**config.mk**
```make
export PLATFORM = ihp-sg13g2
export DESIGN_NAME = arbitro_round_robin
export DESIGN_NICKNAME = d
export VERILOG_FILES = /design/src/rtl/arbitro_round_robin.sv
export SDC_FILE = /design/constraint.sdc
export NUM_CORES = 1
export LEC_CHECK = 0
export BUFFER_PORTS_ARGS = -buffer_cell sg13g2_buf_2
export CORE_AREA = 18 18 81 84
export DETAILED_ROUTE_END_ITERATION = 16
export DIE_AREA = 0 0 99 102
export SYNTH_ARGS = -nofsm -noshare
export SYNTH_HDL_FRONTEND = slang
export SYNTH_SLANG_ARGS = --single-unit
export TNS_END_PERCENT = 20
```
**constraint.sdc**
```tcl
create_clock -name Clock -period 1.8 [get_ports Clock]
set_input_delay 0.09 -clock Clock [delete_from_list [all_inputs] [get_ports Clock]]
set_output_delay 0.09 -clock Clock [all_outputs]
set_load 0.05 [all_outputs]
```
**src/rtl/arbitro_round_robin.sv**
```systemverilog
// arbitro_round_robin
//   Round-robin arbiter sharing one resource among N requesters, with a
//   bounded hold time so that no requester can starve the others.
//
// Ports
//   Clock       : single clock, rising edge
//   Reset       : synchronous, active-high
//   req         : request lines, bit i = requester i
//   grant       : registered grant, one-hot or zero
//   grant_id    : index of the current grant (held through idle/release)
//   busy        : high exactly when grant is non-zero
//   timeout     : one-cycle pulse when a grant is revoked at MAX_HOLD
//   o_dbg_state : current FSM state (OCIOSO=0, CONCEDIDO=1, LIBERA=2)
//
// Handshake: a requester owns the resource from the cycle its grant bit
// is high until it drops req (or is revoked at MAX_HOLD); a release is
// always followed by at least one cycle with grant == 0.
module arbitro_round_robin #(
    parameter  int N        = 4,
    parameter  int MAX_HOLD = 8,
    localparam int IDW      = $clog2(N),
    localparam int CW       = $clog2(MAX_HOLD + 1)
) (
    input  logic           Clock,
    input  logic           Reset,
    input  logic [N-1:0]   req,
    output logic [N-1:0]   grant,
    output logic [IDW-1:0] grant_id,
    output logic           busy,
    output logic           timeout,
    output logic [1:0]     o_dbg_state
);

    typedef enum logic [1:0] {
        OCIOSO    = 2'd0,
        CONCEDIDO = 2'd1,
        LIBERA    = 2'd2
    } state_t;

    state_t         r_state;
    logic [N-1:0]   r_grant;
    logic [IDW-1:0] r_grant_id;
    logic           r_busy;
    logic           r_timeout;
    logic [IDW-1:0] r_ptr;
    logic [CW-1:0]  r_cnt;

    logic           w_found;
    logic [IDW-1:0] w_idx;
    logic [N-1:0]   w_onehot;
    logic [IDW-1:0] w_next_ptr;

    // Scan req from r_ptr upward, wrapping at N-1; first set bit wins.
    always_comb begin
        w_found = 1'b0;
        w_idx   = '0;
        for (int k = 0; k < N; k++) begin
            int j;
            j = int'(r_ptr) + k;
            if (j >= N) j = j - N;
            if (!w_found && req[j]) begin
                w_found = 1'b1;
                w_idx   = IDW'(j);
            end
        end
        w_onehot = {{(N-1){1'b0}}, 1'b1} << w_idx;
    end

    // Priority moves to the requester just after the one released.
    assign w_next_ptr = (r_grant_id == IDW'(N - 1)) ? '0 : r_grant_id + IDW'(1);

    always_ff @(posedge Clock) begin
        if (Reset) begin
            r_state    <= OCIOSO;
            r_grant    <= '0;
            r_grant_id <= '0;
            r_busy     <= 1'b0;
            r_timeout  <= 1'b0;
            r_ptr      <= '0;
            r_cnt      <= '0;
        end else begin
            r_timeout <= 1'b0;
            case (r_state)
                OCIOSO, LIBERA: begin
                    if (w_found) begin
                        r_state    <= CONCEDIDO;
                        r_grant    <= w_onehot;
                        r_grant_id <= w_idx;
                        r_busy     <= 1'b1;
                        r_cnt      <= CW'(1);
                    end else begin
                        r_state <= OCIOSO;
                    end
                end
                CONCEDIDO: begin
                    // A voluntary drop takes precedence over the hold limit,
                    // so a drop on the last allowed cycle is not a timeout.
                    if (!req[r_grant_id]) begin
                        r_state <= LIBERA;
                        r_grant <= '0;
                        r_busy  <= 1'b0;
                        r_ptr   <= w_next_ptr;
                    end else if (r_cnt == CW'(MAX_HOLD)) begin
                        r_state   <= LIBERA;
                        r_grant   <= '0;
                        r_busy    <= 1'b0;
                        r_ptr     <= w_next_ptr;
                        r_timeout <= 1'b1;
                    end else begin
                        r_cnt <= r_cnt + CW'(1);
                    end
                end
                default: begin
                    r_state <= OCIOSO;
                    r_grant <= '0;
                    r_busy  <= 1'b0;
                end
            endcase
        end
    end

    assign grant       = r_grant;
    assign grant_id    = r_grant_id;
    assign busy        = r_busy;
    assign timeout     = r_timeout;
    assign o_dbg_state = r_state;

endmodule

```
**ihp-sg13g2_excerpts/config.mk**
```make
# From ihp-sg13g2/config.mk (excerpt)
# A value set with ?= is a default, which the design's own settings replace.
export DONT_USE_CELLS += \
sg13g2_lgcp_1 \
sg13g2_sighold \
sg13g2_slgcp_1 \
sg13g2_dfrbp_2
export MIN_ROUTING_LAYER    ?= Metal2
export MAX_ROUTING_LAYER    ?= Metal5
```
**ihp-sg13g2_excerpts/tech.lef**
```lef
# From ihp-sg13g2/lef/sg13g2_tech.lef (excerpt)
LAYER Metal1
  TYPE ROUTING ;
  DIRECTION HORIZONTAL ;
  PITCH 0.42 ;
  WIDTH 0.16 ;
END Metal1
LAYER Metal2
  TYPE ROUTING ;
  DIRECTION VERTICAL ;
  PITCH 0.48 ;
  WIDTH 0.20 ;
END Metal2
LAYER Metal3
  TYPE ROUTING ;
  DIRECTION HORIZONTAL ;
  PITCH 0.42 ;
  WIDTH 0.20 ;
END Metal3
LAYER Metal4
  TYPE ROUTING ;
  DIRECTION VERTICAL ;
  PITCH 0.48 ;
  WIDTH 0.20 ;
END Metal4
LAYER Metal5
  TYPE ROUTING ;
  DIRECTION HORIZONTAL ;
  PITCH 0.42 ;
  WIDTH 0.20 ;
END Metal5
# From ihp-sg13g2/lef/sg13g2_stdcell.lef (excerpt)
SITE CoreSite
  CLASS CORE ;
  SIZE 0.48 BY 3.78 ;
END CoreSite
```
**ihp-sg13g2_excerpts/setRC.tcl**
```tcl
# From ihp-sg13g2/setRC.tcl (excerpt)
# Resistance in kohm and capacitance in pF, per um of wire. Final timing uses extracted values instead.
set_layer_rc -layer Metal2 -resistance 2.53519E-03 -capacitance 1.69121E-04
set_layer_rc -layer Metal3 -resistance 1.54329E-03 -capacitance 1.82832E-04
set_layer_rc -layer Metal4 -resistance 6.31424E-04 -capacitance 1.66454E-04
set_layer_rc -layer Metal5 -resistance 6.84051E-04 -capacitance 8.57431E-05
set_wire_rc -signal -resistance 2.07259E-03 -capacitance 1.73072E-04
set_wire_rc -clock -resistance 2.48603E-03 -capacitance 1.44812E-04
```
**ihp-sg13g2_excerpts/cells.lib**
```liberty
/* Parts of the Liberty data used for synthesis and timing (excerpt, values as in the source).
   Cells: for some kinds of gate, the type with the most total area after synthesis (run 1). It also
   covers part of the worst setup path after synthesis (run 1). Some of that path's arcs have their
   delay table, with only the index points near the path's slews and loads. Of an arc's conditions,
   only those that set its delay on the path are kept. Other cells, attributes and tables are
   omitted. */
/* ihp-sg13g2/lib/sg13g2_stdcell_typ_1p20V_25C.lib */
library (sg13g2_stdcell_typ_1p20V_25C) {
  delay_model : table_lookup;
  capacitive_load_unit (1,pf);
  leakage_power_unit : "1pW";
  time_unit : "1ns";
  voltage_unit : "1V";
  nom_temperature : 25;
  nom_voltage : 1.2;
  operating_conditions (sg13g2_stdcell_typ_1p20V_25C) {
    process : 1;
    temperature : 25;
    voltage : 1.2;
  }
  lu_table_template (TIMING_DELAY_7x7ds1) {
    variable_1 : input_net_transition;
    variable_2 : total_output_net_capacitance;
  }
  cell (sg13g2_a21oi_1) {
    area : 9.072;
    cell_leakage_power : 114.477;
    pin (Y) {
      direction : "output";
      function : "!((A1*A2)+B1)";
    }
    pin (A1) {
      direction : "input";
      capacitance : 0.00301392;
    }
    pin (A2) {
      direction : "input";
      capacitance : 0.00304949;
    }
    pin (B1) {
      direction : "input";
      capacitance : 0.00287829;
    }
  }
  cell (sg13g2_dfrbpq_1) {
    area : 48.9888;
    cell_leakage_power : 510.516;
    pin (Q) {
      direction : "output";
      function : "IQ";
      timing () {
        related_pin : "CLK";
        timing_sense : non_unate;
        timing_type : rising_edge;
        cell_rise (TIMING_DELAY_7x7ds1) {
          index_1 ("0.0186, 0.0966, 0.174");
          index_2 ("0.0648, 0.108, 0.18");
          values ( \
            "0.336742, 0.456284, 0.655461", \
            "0.374646, 0.494267, 0.693571", \
            "0.400172, 0.519756, 0.718981" \
          );
        }
      }
    }
    pin (CLK) {
      direction : "input";
      capacitance : 0.00276968;
    }
    pin (D) {
      direction : "input";
      capacitance : 0.00141962;
    }
    pin (RESET_B) {
      direction : "input";
      capacitance : 0.00508666;
    }
    ff (IQ,IQN) {
      clear : "RESET_B'";
      clocked_on : "CLK";
      next_state : "D";
    }
  }
  cell (sg13g2_mux4_1) {
    area : 38.1024;
    pin (X) {
      direction : "output";
      function : "(A0*(!S0*!S1))+(A1*(S0*!S1))+(A2*(!S0*S1))+(A3*(S0*S1))";
      timing () {
        related_pin : "S0";
        timing_sense : negative_unate;
        timing_type : combinational;
        when : "(A2 * !A3 * S1)";
        cell_fall (TIMING_DELAY_7x7ds1) {
          index_1 ("0.0966, 0.174, 0.3294, 0.6408");
          index_2 ("0.001, 0.0234, 0.039");
          values ( \
            "0.234428, 0.315231, 0.355565", \
            "0.259685, 0.3404, 0.380296", \
            "0.296848, 0.377372, 0.417106", \
            "0.352369, 0.433161, 0.472763" \
          );
        }
      }
    }
    pin (A0) {
      direction : "input";
      capacitance : 0.0027824;
    }
    pin (A1) {
      direction : "input";
      capacitance : 0.00275974;
    }
    pin (A2) {
      direction : "input";
      capacitance : 0.00278105;
    }
    pin (A3) {
      direction : "input";
      capacitance : 0.00284281;
    }
    pin (S0) {
      direction : "input";
      capacitance : 0.00824878;
    }
    pin (S1) {
      direction : "input";
      capacitance : 0.00501805;
    }
  }
  cell (sg13g2_nor2b_1) {
    area : 9.072;
    cell_leakage_power : 130.258;
    pin (Y) {
      direction : "output";
      function : "!(A+!B_N)";
    }
    pin (A) {
      direction : "input";
      capacitance : 0.00292348;
    }
    pin (B_N) {
      direction : "input";
      capacitance : 0.00226593;
    }
  }
  cell (sg13g2_o21ai_1) {
    area : 9.072;
    cell_leakage_power : 126.64;
    pin (Y) {
      direction : "output";
      function : "!((A1+A2)*B1)";
      timing () {
        related_pin : "B1";
        timing_sense : negative_unate;
        timing_type : combinational;
        when : "(!A1 * A2)";
        cell_rise (TIMING_DELAY_7x7ds1) {
          index_1 ("0.0186, 0.0966");
          index_2 ("0.001, 0.0234, 0.039");
          values ( \
            "0.0262113, 0.103863, 0.156151", \
            "0.049992, 0.147256, 0.200681" \
          );
        }
      }
    }
    pin (A1) {
      direction : "input";
      capacitance : 0.00337155;
    }
    pin (A2) {
      direction : "input";
      capacitance : 0.0033406;
    }
    pin (B1) {
      direction : "input";
      capacitance : 0.00320963;
    }
  }
  cell (sg13g2_or3_1) {
    area : 12.7008;
    pin (X) {
      direction : "output";
      function : "(A+B+C)";
      timing () {
        related_pin : "B";
        timing_sense : positive_unate;
        timing_type : combinational;
        cell_fall (TIMING_DELAY_7x7ds1) {
          index_1 ("0.0966, 0.174");
          index_2 ("0.001, 0.0234");
          values ( \
            "0.156272, 0.231527", \
            "0.177169, 0.254006" \
          );
        }
      }
    }
    pin (A) {
      direction : "input";
      capacitance : 0.00259423;
    }
    pin (B) {
      direction : "input";
      capacitance : 0.00252763;
    }
    pin (C) {
      direction : "input";
      capacitance : 0.00240308;
    }
  }
}
```
* Cells and area after synthesis (run 1), for the excerpt's cell types *
cells by type
  library cell                   number  total area (µm²)
  dfrbpq_1                       16      783.8
  o21ai_1                        12      108.9
  a21oi_1                        10      90.7
  nor2b_1                        7       63.5
  or3_1                          5       63.5
  mux4_1                         1       38.1
  types not in the excerpt (16)  43      382.8
  total                          94      1,531.4

* Slew, load and delay along the worst setup path after synthesis (run 1) *
Ideal clock, no wire load.

start of the path
  path kind = register to register
  launch clock arrival = 0.0000 ns

arcs
  library cell  timing arc  transitions   slew at the input (ns)  fanout  output load (pF)  cell delay (ns)
  dfrbpq_1      CLK to Q    rise to rise  0.0000                  5       0.0702            0.3425
  mux4_1        S0 to X     rise to fall  0.2905                  2       0.0060            0.3056
  o21ai_1       B1 to Y     fall to rise  0.0524                  4       0.0132            0.0834
  o21ai_1       A2 to Y     rise to fall  0.1655                  5       0.0136            0.1414
  or3_1         B to X      fall to fall  0.1028                  1       0.0030            0.1647
  a21oi_1       A2 to Y     fall to rise  0.0348                  1       0.0014            0.0632

at the end point
  arrival time = 1.1009 ns
  data required time = 1.6737 ns
  path slack = 0.5728 ns

==> out/metrics.csv, run 1 <==
metric,value,unit
antenna_cells,0,
htreeDepth,2,
cp.required,1.86,ns
ant_nets,0,
dr_wl_metal3,971,um
p_per_area,415.9,nW/um2
cts_resized,0,
outcome,"complete, no violations",
hold_class,in2reg,
clk_pin_slew,0.05,ns
hold_start,Reset,
grt_max_degree,9,
num-nets-final,137,
wl,2.597,mm
vias,721,
num_rows,17,
crit_chain,mux4_1 -> o21ai_1 -> nand2b_1 -> mux2_2 -> nor2_1,
cts_tree,done,
dr.pass1.iters,4,
rsz0062_at_grt,no,
setup_viol,0,
drtIter0Drc,58,
hold_buffers,0,
grt_pass1_vias,739,
metal3_usage,0.05500,
path_max_fanout,5,
peakVddDrop,2728,uV
wl_metal2,1.590,mm
p_leak,143.5,nW
seq_power_share,0.685,
startpoint_type,flop,
grt_overflow,0,
final_cell_mix,"buf_2, dfrbpq_1, tiehi, o21ai_1, a21oi_1",
clkSinkCount,16,
vias_per_cell,5.589,
drv_slew,0,
synth.distinct_cells,22,
syn-instance-count,94,
maxCapViolCount,0,
die-area,10100,um2
metal4_usage,0,
worstHoldPathCells,2,
whs_endpoint,grant_id[1],
max_freq,0.8711,GHz
r2r_setup_slack,0.65,ns
metal4WireLength,35,um
timing.final.crit_share,0.6378,
numCtsBuffers,5,
arrival,1.21,ns
cpPeakStageDelay,0.27,ns
core-area,4010,um2
drive_above_1_share,0.1705,
fp.dieW,99,um
synth-seq-cells,16,
antenna_found_initial,0,
endpoint_kind,flop,
dieHeight,102,um
syn_to_final_growth,18.96,%
worst_pin_slew,0.2914,ns
tap_cells,0,
crit_type,reg2reg,
finalHoldViolCount,0,
post-cts-setup-buffers,0,
io_buffers,15,
clkPwrFrac,0.166,
dpl.hpwl,2.163,mm
cp_slowest_cell,mux4_1,
ff_latch_area,783.8,um2
cts_root_buffer,buf_2,
finClkSkew,0.002619,ns
insertion_delay,0.18,ns
syn_area_per_cell,16.29,um2
grt_pass1_wl,4.435,mm
ys_seq_area_frac,0.5118,
relSlewSlack,0.8838,
r2r-start,grant_id[0],
fillers,245,
total_power,757.6,uW
start_util,0.3819,
avgRoutedWirePerCell,20.13,um
worstReg2RegEnd,r_ptr[0],
drv_fanout,0,
switching_share,0.2053,
reg2reg_depth,5,
period_minus_slack,1.148,ns
ys_warn_count,1,
grt_usage,0.04141,
multi_input_area,700.4,um2
cts_buffer_depth,2,
final_common_cell,buf_2,
p_int,601.9,uW
gp_congestion,0.4393,
p_comb_frac,0.149,
drc,0,
switchingPower,155.6,uW
use_metal2,0.1171,
grt.busiest_layer,Metal2,
syn_area,1531,um2
tns,0,ns
pin_count,16,
worst max-delay path: cells and delay by family (launching register included):
kind	cells	cell delay, ns
muxes	2	0.45
AOI/OAI and AO/OA	1	0.09
and+or+nand+nor	2	0.23
DFF	1	0.25
worst max-delay path by stage:
stage | from | endpoint | slack, ns | cells after the start
after floorplan | grant_id[0] | grant[0] | 0.57 | 5
after global placement | grant_id[0] | r_ptr[0] | 0.68 | 5
after detailed placement | grant_id[0] | r_ptr[0] | 0.67 | 5
after CTS | grant_id[0] | r_ptr[0] | 0.64 | 5
after global routing | grant_id[0] | r_ptr[0] | 0.54 | 5
final | grant_id[0] | r_ptr[0] | 0.65 | 5
state kept, by name, indices dropped and copies added (netlist names):
name         count
r_cnt            4
busy             1
r_ptr            2
timeout          1
grant_id         2
o_dbg_state      2
grant            4
synth_stat cells:
| master | n | area (um2) |
|---|---|---|
| a21o_1 | 2 | 25.40 |
| a21oi_1 | 10 | 90.72 |
| a221oi_1 | 2 | 29.03 |
| and2_1 | 1 | 9.072 |
| buf_1 | 1 | 7.258 |
| dfrbpq_1 | 16 | 783.8 |
| inv_1 | 6 | 32.66 |
| mux2_2 | 1 | 19.96 |
| mux4_1 | 1 | 38.10 |
| nand2_1 | 6 | 43.55 |
| nand2b_1 | 6 | 54.43 |
| nand2b_2 | 1 | 14.52 |
| nand3_1 | 3 | 27.22 |
| nor2_1 | 8 | 58.06 |
| nor2b_1 | 7 | 63.50 |
| nor3_1 | 1 | 9.072 |
| nor4_1 | 2 | 21.77 |
| o21ai_1 | 12 | 108.9 |
| or2_1 | 1 | 9.072 |
| or3_1 | 5 | 63.50 |
| tiehi | 1 | 7.258 |
| xor2_1 | 1 | 14.52 |
per-layer routing:
metal   share of wire  vias up
Metal2           0.61      314
Metal4          0.013        0
Metal3           0.37       14
Metal5              0        -
Metal1              -      393
stage by stage:
step           setup slack (ns)  cells  hold slack [ns]    util  instance area (um2)
2_1_floorplan            0.5728    109           0.1507       -                 1640
3_3_place_gp             0.6808    124           0.2590  0.4430                 1776
3_5_place_dp             0.6708    124           0.2628  0.4430                 1776
4_1_cts                  0.6417    129          0.06570  0.4543                 1822
5_1_grt                  0.5419    129          0.06281  0.4543                 1822
6_report                 0.6520    129          0.06699  0.4543                 1822
power groups by stage:
stage	clock, mW	sequential [mW]	combinational [mW]
6_report	0.126	0.519	0.113
5_1_grt	0.143	0.521	0.125
4_1_cts	0.129	0.519	0.113
3_5_place_dp	0	0.525	0.113
3_3_place_gp	0	0.525	0.111
2_1_floorplan	0	0.546	0.0596
final cells by class:
class | count | share of cell area
Timing Repair Buffer | 16 | 0.07869
Clock buffer | 5 | 0.02490
Inverter | 6 | 0.01793
Sequential cell | 16 | 0.4303
Tie cell | 16 | 0.06374
Multi-Input combinational cell | 70 | 0.3845
cells by family (layout without fill, tap and decap cells):
| family | Yosys count | after routing | synth area share |
|---|---|---|---|
| and+or+nand+nor | 41 | 41 | 0.2441 |
| AOI/OAI and AO/OA | 26 | 26 | 0.1659 |
| DFF | 16 | 16 | 0.5118 |
| buffers and inverters | 7 | 27 | 0.02607 |
| muxes | 2 | 2 | 0.03791 |
| other | 1 | 16 | 0.004739 |
| xor gates and xnor gates | 1 | 1 | 0.009479 |
Power figures use the tool's default switching activity.
==> inputs of run 2 (changes only) <==
Settings changed: ABC_AREA set to 1, CORE_AREA 18 18 81 84 to unset, CORE_UTILIZATION set to 40, DIE_AREA 0 0 99 102 to unset.
Clock period 1.8 ns to 1.1 ns, I/O delays scaled along.
==> run 2 against run 1 <==
The flow now finishes with violations (negative setup slack). Critical endpoint is now grant[0]. Largest cell class is now multi-input combinational cells. Highest routed layer unchanged. Area after synthesis grew 26%. Combinational power grew to 7.7 times the previous value. Final area grew 34%. First-iteration DRC count grew 57%. Sequential power grew 90%. Critical path depth grew 3. Clock skew grew 0.0061 ns. Hold slack lost 0.034 ns. Fmax shrank 2.3%.
==> out/metrics.csv, run 2 <==
metric,value,unit
outcome,finished with violations,
violations,negative setup slack,
synth_area_leader_cell,dfrbpq_1,
ant_nets,0,
cts_buffer_depth,2,
multi_input_area,997.9,um2
worst_pin_slew,0.1826,ns
wl,3.536,mm
finalHoldViolCount,0,
cts_tree,done,
postPlaceCellArea,2259,um2
pin_count,16,
synth-seq-cells,16,
antenna_found_initial,0,
start_util,0.4113,
fin_cells,204,
num_rows,18,
synth_area_leaders,"dfrbpq_1, nand2_1, a21oi_1",
p_leak,152.2,nW
grt_pass1_wl,6.062,mm
relSlewSlack,0.9272,
syn_area_per_cell,13.07,um2
seq_power_share,0.467,
numCtsBuffers,5,
p_comb_frac,0.411,
final_cell_mix,"nand2_1, buf_2, inv_1, buf_1",
switching_share,0.3482,
htreeDepth,2,
p_per_area,868.9,nW/um2
dp_cells,188,
vias_per_cell,5.127,
syn-instance-count,148,
cp_slowest_cell,dfrbpq_1,
drv_slew,0,
crit_chain,inv_1 -> nor3_1 -> nor2_1 -> nand2_1 -> nand3_1 -> a21oi_1 -> nand2_1 -> a21oi_1,
clkSinkCount,16,
clk_pin_slew,0.06,ns
grt_usage,0.05057,
synth_flop_cell,dfrbpq_1,
fillers,291,
finClkSkew,0.008739,ns
fp.dieW,104.5,um
final_critical_path_setup_slack,-0.07515,ns
drv_fanout,0,
dr.pass1.iters,4,
cpPeakStageDelay,0.25,ns
ff_latch_area,791.1,um2
antenna_cells,0,
insertion_delay,0.19,ns
syn_to_final_growth,25.99,%
drive_above_1_share,0.3235,
die-area,10930,um2
startpoint_type,flop,
path_max_fanout,5,
setup_viol,7,
drtIter0Drc,91,
grt_pass1_vias,1068,
ys_warn_count,1,
syn_area,1934,um2
period_minus_slack,1.175,ns
peakVddDrop,10540,uV
endpoint_kind,flop,
synth_common_cells,"nand2_1, inv_1, a21oi_1",
synth.most_common_cell,nand2_1,
io_buffers,15,
final_area,2437,um2
clkPwrFrac,0.122,
synth.distinct_cells,22,
cp.required,1.17,ns
rsz0062_at_grt,yes,
max_freq,0.8510,GHz
cts_root_buffer,buf_2,
crit_type,reg2reg,
hold_class,in2reg,
avgRoutedWirePerCell,17.33,um
total_power,2.117,mW
num-nets-final,209,
grt_max_degree,9,
core-area,4703,um2
hold_ws,0.03267,ns
drc,0,
ys_seq_area_frac,0.4053,
dieHeight,104.5,um
dpl.hpwl,2.732,mm
grt_overflow,0,
arrival,1.25,ns
maxCapViolCount,0,
hold_buffers,0,
tap_cells,0,
timing.final.crit_share,1.068,
final_common_cell,nand2_1,
p_int,1.380,mW
vias,1046,
synth_top_area_share,0.4053,
switchingPower,737.3,uW
gp_congestion,0.4711,
[run 2: changes by cell type after synthesis, sizes merged, moves of 4 or more]
cell	before	now
nand2	6	43
o21ai	12	8
nand2b	7	1
a21oi	10	17
nor2	8	23
or3	5	0
inv	6	22
nor2b	7	1
[run 2: routing by layer]
metal   vias up  wire [um]  track usage  part of all wire
Metal1      572          -            -                 -
Metal2      462       1980       0.1313              0.56
Metal3       12       1497      0.07783              0.42
Metal4        0         57            0             0.016
Metal5        -          0            0                 0
[run 2: final timing paths]
| path | depth (start not counted) | end | startpoint | slack (ns) |
|---|---|---|---|---|
| setup / recovery | 8 | grant[0] | r_ptr[1] | -0.08 |
| hold reg to reg | 2 | grant[0] | grant[0] | 0.31 |
| setup reg to reg | 8 | grant[0] | r_ptr[1] | -0.08 |
| hold / removal | 2 | grant[2] | Reset | 0.03 |
[run 2: logic make-up (layout without fill, tap and decap cells)]
kind of cell	count (synthesis)	count (layout)	share of synthesized area
flops	16	16	0.4053
xor+xnor	3	3	0.02251
buf+inv	24	65	0.09662
simple gates	78	78	0.3471
compound gates	26	26	0.1248
other cells	1	16	0.003752
[run 2: cell type report]
class / count / area share
Clock buffer: 8 / 0.02755
Inverter: 22 / 0.05659
Multi-Input combinational cell: 107 / 0.4095
Sequential cell: 16 / 0.3246
Tie cell: 16 / 0.04765
Timing Repair Buffer: 35 / 0.1340
[run 2: repair_timing]
action                                 CTS  global route
setup endpoints to repair                8            14
setup buffers                            1             7
pin swaps                                0             7
resized for setup                        3            12
endpoints found under the hold margin    0             0
[run 2: per-stage QoR]
| stage | util | setup TNS (ns) | worst slack, ns |
|---|---|---|---|
| 2_1_floorplan | - | 0 | 0.05357 |
| 3_5_place_dp | 0.4803 | -0.1204 | -0.03807 |
| 3_3_place_gp | 0.4803 | -0.04786 | -0.02377 |
| 5_1_grt | 0.5181 | -1.371 | -0.1838 |
| 4_1_cts | 0.4981 | -0.08271 | -0.03193 |
| 6_report | 0.5181 | -0.2569 | -0.07515 |
[run 2: power groups by stage]
stage / clock network (mW) / registers, mW / logic (mW)
after global placement: 0 / 0.996 / 0.762
final: 0.259 / 0.988 / 0.870
after CTS: 0.267 / 0.987 / 0.791
after floorplan: 0 / 1.12 / 0.446
after global routing: 0.297 / 0.996 / 0.968
after detailed placement: 0 / 0.999 / 0.771
[run 2: worst max-delay path: cells and delay by family, from the launching register on]
| kind | cells | cell delay (ns) |
|---|---|---|
| flops | 1 | 0.25 |
| compound gates | 2 | 0.18 |
| simple gates | 5 | 0.53 |
| buf+inv | 1 | 0.09 |
==> inputs of run 3 (changes only) <==
Settings changed: CORE_AREA set to 18 18 81 84, CORE_UTILIZATION 40 to unset, DIE_AREA set to 0 0 99 102, PLACE_DENSITY set to 0.71, SKIP_CTS_REPAIR_TIMING set to 1.
==> run 3 against run 2 <==
The run still ends with negative setup slack unresolved. Hold slack improved by 0.010 ns. Clock skew rose by 0.0022 ns. Non-clock buffer count fell by 2. Clock power fell by 3%. Via count rose by 0.57%. Die area fell by 7.6%. Fmax rose by 1.8%. Register-to-register slack improved by 0.02 ns. Total power fell by 1.6%. Largest cell class unchanged.
==> out/metrics.csv, run 3 (synthesized netlist as in run 2, its figures left out) <==
metric,value,unit
clk_pin_slew,0.06,ns
vias,1052,
start_util,0.4824,
routed.top_layer,Metal4,
relSlewSlack,0.9430,
rsz0062_at_grt,yes,
dr_wl_metal3,1.276,mm
dp_worst_setup_slack,-0.03862,ns
worst_pin_slew,0.1430,ns
fillers,245,
maxCapViolCount,0,
grt_usage,0.05027,
max_freq,0.8661,GHz
grt_pass1_wl,5.493,mm
p_int,1.355,mW
seq_power_share,0.474,
hold_class,in2reg,
final_critical_path_setup_slack,-0.05459,ns
cts_root_buffer,buf_2,
grt_max_degree,9,
cts_tree,done,
p_comb_frac,0.406,
fp.dieW,99,um
io_buffers,15,
num-nets-final,207,
cpPeakStageDelay,0.20,ns
final_cell_mix,"nand2_1, buf_2, inv_1, buf_1, tiehi",
p_per_area,866.0,nW/um2
violations,negative setup slack,
drv_fanout,0,
gp_congestion,0.4548,
finalHoldViolCount,0,
crit_chain,buf_8 -> nor2_2 -> buf_1 -> inv_1 -> nand2_1 -> nand2_1 -> nor2_2 -> nand2_1 -> nand3_1 -> nand2_2 -> inv_2 -> nand2_2 -> a21oi_1,
antenna_cells,0,
die-area,10100,um2
ant_nets,0,
grt_overflow,0,
cp.required,1.17,ns
drv_slew,0,
dpl.hpwl,2.676,mm
num_rows,17,
path_max_fanout,8,
pin_count,16,
antenna_found_initial,0,
drc,0,
peakVddDrop,7326,uV
wl,3.452,mm
htreeDepth,2,
cp_slowest_cell,dfrbpq_2,
drtIter0Drc,40,
metal4WireLength,100,um
switchingPower,728.1,uW
period_minus_slack,1.155,ns
core-area,4010,um2
vias_per_cell,5.208,
arrival,1.22,ns
switching_share,0.3495,
timing.critical_path.mode_cell,nand2_1,
endpoint_kind,flop,
clkSinkCount,16,
final_common_cell,nand2_1,
timing.final.crit_share,1.050,
tap_cells,0,
dr.pass1.iters,4,
hold_ws,0.04288,ns
drive_above_1_share,0.3119,
syn_to_final_growth,24.39,%
p_leak,106.6,nW
wl_metal2,2.074,mm
cts_buffer_depth,2,
finClkSkew,0.01090,ns
final_util,0.6000,
setup_viol,8,
startpoint_type,flop,
insertion_delay,0.19,ns
outcome,finished with violations,
crit_type,reg2reg,
avgRoutedWirePerCell,17.09,um
dieHeight,102,um
numCtsBuffers,5,
clkPwrFrac,0.120,
total_power,2.084,mW
grt_pass1_vias,946,
## run 3: changes by cell type in the layout (fill, tap and decap cells not counted), sizes merged
cell  before  now
buf       43   41
## run 3: power groups by stage
stage          clock (mW)  combinational, mW  sequential (mW)
2_1_floorplan           0              0.446             1.12
3_3_place_gp            0              0.757            0.995
3_5_place_dp            0              0.763            0.997
4_1_cts             0.259              0.766            0.985
5_1_grt             0.286              0.933            0.994
6_report            0.250              0.846            0.988
## run 3: final timing paths
check / start / end / slack, ns / cells after the start
setup / recovery: r_ptr[0] / grant[1] / -0.05 / 13
hold / removal: Reset / grant[0] / 0.04 / 2
setup reg to reg: r_ptr[0] / grant[1] / -0.05 / 13
hold reg to reg: busy / busy / 0.30 / 2
## run 3: worst max-delay path, delay by kind of cell (launching register included)
family | cells | cell delay (ns)
compound gates | 1 | 0.07
buf+inv | 4 | 0.26
flops | 1 | 0.20
simple gates | 8 | 0.52
## run 3: cell type report
cell class	count	area (um2)	share of cell area
sequential	16	791.1	0.3288
timing repair buffer	33	292.1	0.1214
clock buffer	8	67.13	0.02790
tie	16	116.1	0.04827
multi-input combinational	107	1002	0.4163
inverter	22	137.9	0.05732
## run 3: per-stage QoR
step	instance area (um2)	TNS, ns	instances
floorplan	2048	0	163
global placement	2243	-0.0005398	188
detailed placement	2243	-0.07080	188
CTS	2310	-0.2017	196
global route	2406	-0.9945	202
finish	2406	-0.2484	202
## run 3: per-layer routing
| layer | vias up | track usage |
|---|---|---|
| Metal5 | - | 0 |
| Metal4 | 0 | 0 |
| Metal3 | 22 | 0.06317 |
| Metal2 | 461 | 0.1467 |
| Metal1 | 569 | - |
